[config.mk]
export PLATFORM = asap7
export DESIGN_NAME = data_assembly_register
export DESIGN_NICKNAME = d
export VERILOG_FILES = /design/src/rtl/data_assembly_register.sv
export SDC_FILE = /design/constraint.sdc
export NUM_CORES = 1
export LEC_CHECK = 0
export BUFFER_PORTS_ARGS = -buffer_cell BUFx4_ASAP7_75t_R
export CORE_ASPECT_RATIO = 1.25
export CORE_UTILIZATION = 55
export CORNER = TC
export DETAILED_ROUTE_END_ITERATION = 12
export PLACE_DENSITY = 0.81
export SYNTH_ARGS = -nofsm -noshare
export SYNTH_HDL_FRONTEND = slang
export SYNTH_SLANG_ARGS = --single-unit
[constraint.sdc]
# times in ps, capacitances in fF
create_clock -name Clock -period 375 [get_ports Clock]
set_input_delay 37.5 -clock Clock [delete_from_list [all_inputs] [get_ports Clock]]
set_output_delay 37.5 -clock Clock [all_outputs]
set_load 2 [all_outputs]
[src/rtl/data_assembly_register.sv]
// Lane-wise data assembly register: builds a DATA_WIDTH word from IN_WIDTH lanes, hands it off via valid/ready.
// Optional sticky overflow flag and Ovf port when DATA_ASSY_OVF_EN is defined.
module data_assembly_register #(
   parameter int DATA_WIDTH = 32,
   parameter int IN_WIDTH   = 8
) (
   input  logic                                         Clock,
   input  logic                                         Reset,
   input  logic                                         E,
   input  logic [2:0]                                   FunSel,
   input  logic [IN_WIDTH-1:0]                          I,
   input  logic                                         OutReady,
   output logic [DATA_WIDTH-1:0]                        DROut,
   output logic [$clog2(DATA_WIDTH/IN_WIDTH+1)-1:0]     Count,
   output logic                                         OutValid
`ifdef DATA_ASSY_OVF_EN
   ,
   output logic                                         Ovf
`endif
);

   localparam int LANES = DATA_WIDTH / IN_WIDTH;
   localparam int CW    = $clog2(LANES + 1);
   localparam logic [CW-1:0] FULL_C = CW'(LANES);

   typedef enum logic [2:0] {
      OP_SLOAD = 3'b000,
      OP_ZLOAD = 3'b001,
      OP_SHLI  = 3'b010,
      OP_SHRI  = 3'b011,
      OP_CLR   = 3'b100,
      OP_SHLO  = 3'b101,
      OP_SHRO  = 3'b110,
      OP_ASRO  = 3'b111
   } op_t;

   // Lane count saturates at both ends instead of wrapping.
   function automatic logic [CW-1:0] sat_inc(input logic [CW-1:0] c);
      return (c == FULL_C) ? c : c + CW'(1);
   endfunction

   function automatic logic [CW-1:0] sat_dec(input logic [CW-1:0] c);
      return (c == '0) ? c : c - CW'(1);
   endfunction

   function automatic logic [DATA_WIDTH-1:0] sext(input logic signed [IN_WIDTH-1:0] v);
      return {{(DATA_WIDTH-IN_WIDTH){v[IN_WIDTH-1]}}, v};
   endfunction

   logic [DATA_WIDTH-1:0]        dr_p0, dr_nxt;
   logic signed [DATA_WIDTH-1:0] dr_s;
   logic [CW-1:0]                cnt_p0, cnt_nxt, cnt_acc;
   logic                         vld_p0;
   logic                         accept;
   logic                         ovf_p0, ovf_nxt;
   op_t                          op;

   assign accept = vld_p0 & OutReady;
   // Handshake is resolved first; the operation then sees the post-accept count.
   assign cnt_acc = accept ? '0 : cnt_p0;
   assign dr_s    = dr_p0;
   assign op      = op_t'(FunSel);

   always_comb begin
      dr_nxt  = dr_p0;
      cnt_nxt = cnt_acc;
      ovf_nxt = ovf_p0;
      if (E) begin
         case (op)
            OP_SLOAD: begin dr_nxt = sext(I);                          cnt_nxt = CW'(1); end
            OP_ZLOAD: begin dr_nxt = {{(DATA_WIDTH-IN_WIDTH){1'b0}}, I}; cnt_nxt = CW'(1); end
            OP_SHLI: begin
               dr_nxt  = {dr_p0[DATA_WIDTH-IN_WIDTH-1:0], I};
               cnt_nxt = sat_inc(cnt_acc);
               if (cnt_acc == FULL_C) ovf_nxt = 1'b1;
            end
            OP_SHRI: begin
               dr_nxt  = {I, dr_p0[DATA_WIDTH-1:IN_WIDTH]};
               cnt_nxt = sat_inc(cnt_acc);
               if (cnt_acc == FULL_C) ovf_nxt = 1'b1;
            end
            OP_CLR: begin dr_nxt = '0; cnt_nxt = '0; ovf_nxt = 1'b0; end
            OP_SHLO: begin dr_nxt = dr_p0 << IN_WIDTH;             cnt_nxt = sat_dec(cnt_acc); end
            OP_SHRO: begin dr_nxt = dr_p0 >> IN_WIDTH;             cnt_nxt = sat_dec(cnt_acc); end
            OP_ASRO: begin dr_nxt = $unsigned(dr_s >>> IN_WIDTH);  cnt_nxt = sat_dec(cnt_acc); end
            default: ;
         endcase
      end
   end

   // Stage p0: registered word, lane count, valid and overflow.
   always_ff @(posedge Clock or negedge Reset) begin
      if (!Reset) begin
         dr_p0  <= '0;
         cnt_p0 <= '0;
         vld_p0 <= 1'b0;
         ovf_p0 <= 1'b0;
      end else begin
         dr_p0  <= dr_nxt;
         cnt_p0 <= cnt_nxt;
         vld_p0 <= (cnt_nxt == FULL_C);
         ovf_p0 <= ovf_nxt;
      end
   end

   assign DROut    = dr_p0;
   assign Count    = cnt_p0;
   assign OutValid = vld_p0;
`ifdef DATA_ASSY_OVF_EN
   assign Ovf = ovf_p0;
`else
   logic unused_ovf;
   assign unused_ovf = ovf_p0;
`endif

endmodule

Yosys cells after proc, flatten, opt, wreduce, memory -nomap -nowiden:

Cells that the tools add are included.

* bits in registers: 36
* word-level logic and storage cells: 29
* bits of input ports: 15
* output and inout port bits: 36

* bitwise operators: 2
* muxes and demuxes: 6
* equality and inequality tests: 9
* $add $sub $neg: 2
* reduce and logical (&&, ||, !) cells: 6

Operators with widths (number)
* one-hot mux 32 bit (8 select lines): 1
* == test 3 bit (second input constant): 6
* 2-to-1 mux 3 bit: 4
* one-hot mux 3 bit (4 select lines): 1
* == test 3 x 2 -> 1 bit (second input constant): 2
* logical NOT 3 bit: 2
* OR reduction 2 bit: 2
* adder 3 x 1 -> 3 bit (second input constant): 1
* == test 3 x 1 -> 1 bit (second input constant): 1
* OR reduction 3 bit: 1
* subtractor 3 x 1 -> 3 bit (second input constant): 1
* AND reduction 2 bit: 1
* AND 1 bit: 1
* NOT 1 bit: 1

Longest topological paths before layout:

* depth in word-level cells: 7
* depth in mapped cells: 7
* mapped depth without buffers: 5

Least setup slack after synthesis:

OpenSTA, ideal clock, no wires.

* path kind: register to register
* start: reg cnt_p0[1], in the netlist Count[1]
* end: reg cnt_p0[0], in the netlist Count[0]
* slack: 143.8 ps
* setup time: 18.9 ps
* arrival time: 212.3 ps
* period minus slack after synthesis: 231.2 ps
* cell stages (with the launch flop): 6
* data required time: 356.1 ps
* path buffers: 0
* cells stage by stage: DFFASRHQNx1 > AND2x2 > OA211x2 > AO222x2 > AO21x1 > INVx1

* word-level cells in the longest chain between the ends: 5
* elaborated cells between the ends (all ways): 7
* those cells by class: 1 x eq/ne; 5 x mux; 1 x reduce/logical

Ends and longest elaborated chain
* from (decl): line 52 `logic [CW-1:0] cnt_p0, cnt_nxt, cnt_acc;`
* from (signal assigned): line 100 `cnt_p0 <= cnt_nxt;`
* 2-to-1 mux 3 bit (*): line 60 `assign cnt_acc = accept ? '0 : cnt_p0;`
* == test 3 bit / logical NOT 3 bit (equally long branches)
* 2-to-1 mux 3 bit (on tied branches): line 39, 43
* one-hot mux 3 bit (4 select lines) (*): line 69 `case (op)`
* 2-to-1 mux 3 bit (*): line 68 `if (E) begin`
* via cnt_nxt[0]: line 52

Mark *: on every way through the listed nets, which the timed path passes. The rest lies on a longest branch.
A chain may end at the register's enable or synchronous reset.

Worst setup path in the final report:

Same ends and word-level chain as after synthesis.

==> results.cfg <==
[sta]
hold_viol_final = 0
fmax_ghz = 3.99
slew_headroom_pct = 64.2
fin_tns_setup_ps = 0
post-route-min-period_ps = 251
period_share_pct = 66.9
final_max_slew_viol_count = 0
rsz0062_at_grt = false
fin_skew_ps = 4.78
max_slew.worst_pin.slew_ps = 115
setup_violations = 0
hold_ws_ps = 10.4

[power_and_ir_drop]
p_switching_w = 0.000102
p_int_w = 0.000192
p_per_area_nw_per_um2 = 7690
power_w = 0.000294
leakage_nw = 24.7
swShare_pct = 34.7
power_frac_seq_pct = 41.5
ir_drop_mv = 1.81
power_frac_comb_pct = 36.7
clockPowerShare_pct = 21.7

[floorplanning]
dieArea_um2 = 89.8
initial_core_util_pct = 57.0
die_w_um = 8.68
ioPinCount = 51
fp.dieH_um = 10.3
fp-row-count = 30
core_area_um2 = 53.8

[routing]
dr.pass1.iters = 4
drtIter0Drc = 65
wl_m4_um = 58
wl_m3_um = 344
viasPerCell = 6.48
vias = 2327
wl_per_cell_um = 1.77
wirelength_um = 635
routedLengthm2_um = 204
drc = 0
drtAntennaViolNets = 0

[clocking]
clk_path_buf_depth = 2
numCtsBuffers = 5
cts.hold.buffers_added = 1
h-tree-depth = 2
clkTransAtPathRegs_ps = 33
worstSkewPairLatency_ps = 53
cts_tree = done
cts_resized = 0
cts-root-buf = BUFx2
cts_num_sinks = 36
cts_setup_buffers = 0

[global_route]
grt-ovfl-total = 0
grt_max_degree = 38
grt_pass1_wl_um = 1030
grt_pass1_vias = 2288
grt.total_usage_pct = 8.91

[synthesis]
synth_ff_type = DFFASRHQNx1
yosys.area_share.simple_pct = 7.09
syn-instance-count = 219
synth_comb_area_leader = compound AO/OA/AOI/OAI gates
yosys_warnings = 1
synth.ff_latch_count = 36
yosys.area.top_type = DFFASRHQNx1
synth_xor_area_share_pct = 0.523
synth_adder_area_share_pct = 0
synth-compound-area-share_pct = 36.0
synth_top_area_share_pct = 44.5
yosysUniqueCellTypes = 29
yosysSeqAreaShare_pct = 44.5
avgSynthCellArea_um2 = 0.140
syn_area_um2 = 30.7
synth_area_leaders = DFFASRHQNx1 45%, OA21x2 8.3%, OAI21x1 6.8%
ys_async_sr_fraction_pct = 100

[worst_setup_path]
worstSetupEndpointType = register
cp_data_arrival_time_ps = 291
r2r-end = Count[0]
worstSetupStartpointType = register
rrSetupSlack_ps = 124
cp_max_fo = 6
reg2reg_depth = 5
critical_path_required_ps = 415
setup.worst_path.class = reg2reg
crit_path_cell_trace = AND2x2 -> OA211x2 -> AO222x2 -> AO21x1 -> INVx1
critPathMaxStageDelay_ps = 90
r2r-start = Count[1]
slowest_stage = DFFASRHQNx1

[final_layout]
fin_nets = 314
synthToLayoutAreaGrowth_pct = 24.7
finalNonFillerCells = 359
drive_above_1_share_pct = 36.5
post-route-util_pct = 71.1
antenna_cells = 0

[placement]
routabilityCongestion = 0.538
dp.cells = 351
dpl.hpwl_um = 465
port_buffers = 50

[hold_path]
hp-class = in2async

[run_status]
status = completed

[flow_run]
cap_violations = 0
## worst max-delay path: cells and delay by family, from the launching register on
kind            cells  cell delay, ps
compound gates      3             102
buf+inv             1              10
flops               1              90
simple gates        1              35
## worst max-delay path by stage
stage	from	end	slack (ps)
2_1_floorplan	Count[1]	Count[0]	144
4_1_cts	Count[1]	Count[0]	125
3_3_place_gp	E	DROut[31]	81
6_report	Count[1]	Count[0]	124
3_5_place_dp	E	DROut[31]	81
5_1_grt	Count[1]	Count[0]	120
## cells in the mapped netlist (all sizes together), types with 3 or more instances
master / instances
BUF: 14
AOI21: 10
NAND2: 12
OA21: 25
AND2: 4
AND3: 3
INV: 44
DFFASRHQN: 36
OAI21: 18
OA211: 10
AO221: 9
AO21: 22
## layer usage
metal	vias up	global-route usage [%]	share of wire (%)
M6	0	0	0
M3	162	19.6	54
M2	1271	17.6	32
M1	859	-	-
M5	0	3.13	4.4
M4	35	2.86	9.1
M7	-	0	0
## power by group through the flow
stage           Clock, W  Combinational, W  Sequential, W
2_1_floorplan          0         0.0000732       0.000123
3_3_place_gp           0          0.000107       0.000125
3_5_place_dp           0          0.000108       0.000125
4_1_cts        0.0000641          0.000108       0.000122
5_1_grt        0.0000675          0.000113       0.000123
6_report       0.0000639          0.000108       0.000122
## cell usage in the layout, fill, tap and decap left out
cell and count:
AOI21x1 10, AND2x2 3, AND3x2 1, NOR2x1 2, AO32x1 1, BUFx4 50, OA21x2 25, OA31x2 1
OAI21x1 18, TIEHIx1 36, XOR2x2 1, AO21x2 1, NAND2x1 12, INVx1 40, AO221x1 9, INVx2 4
DFFASRHQNx1 36, AO222x2 1, OR2x2 2, BUFx10 1, AOI22x1 2, OR3x1 1, AND3x1 2, AND2x4 1
BUFx3 1, OA211x2 10, AO21x1 21, BUFx2 7
## cell families (layout without fill, tap and decap cells)
| group | count (synthesis) | in the layout |
|---|---|---|
| AO/OA/AOI/OAI | 99 | 99 |
| flip-flops | 36 | 36 |
| AND/OR/NAND/NOR | 24 | 24 |
| XOR/XNOR | 1 | 1 |
| buffers and inverters | 58 | 103 |
| other | 1 | 36 |
## stage by stage
step                      setup slack, ps  cell area (µm²)
after floorplan                       144             32.2
after global placement               81.1             37.5
after detailed placement             80.7             37.5
after CTS                             125             38.2
after global routing                  120             38.2
final                                 124             38.2
## final cells by class
class / count / area, µm²
tap: 60 / 1.75
tie: 36 / 1.57
fill: 318 / 15.6
sequential: 36 / 13.6
multi-input combinational: 124 / 13.4
timing repair buffer: 52 / 5.26
inverter: 44 / 1.98
clock buffer: 7 / 0.642
## flip-flops by register name, summed over array words and instances (netlist names)
name	cells
DROut	32
Count	3
OutValid	1
No activity file was read; power rests on OpenSTA's default activity.
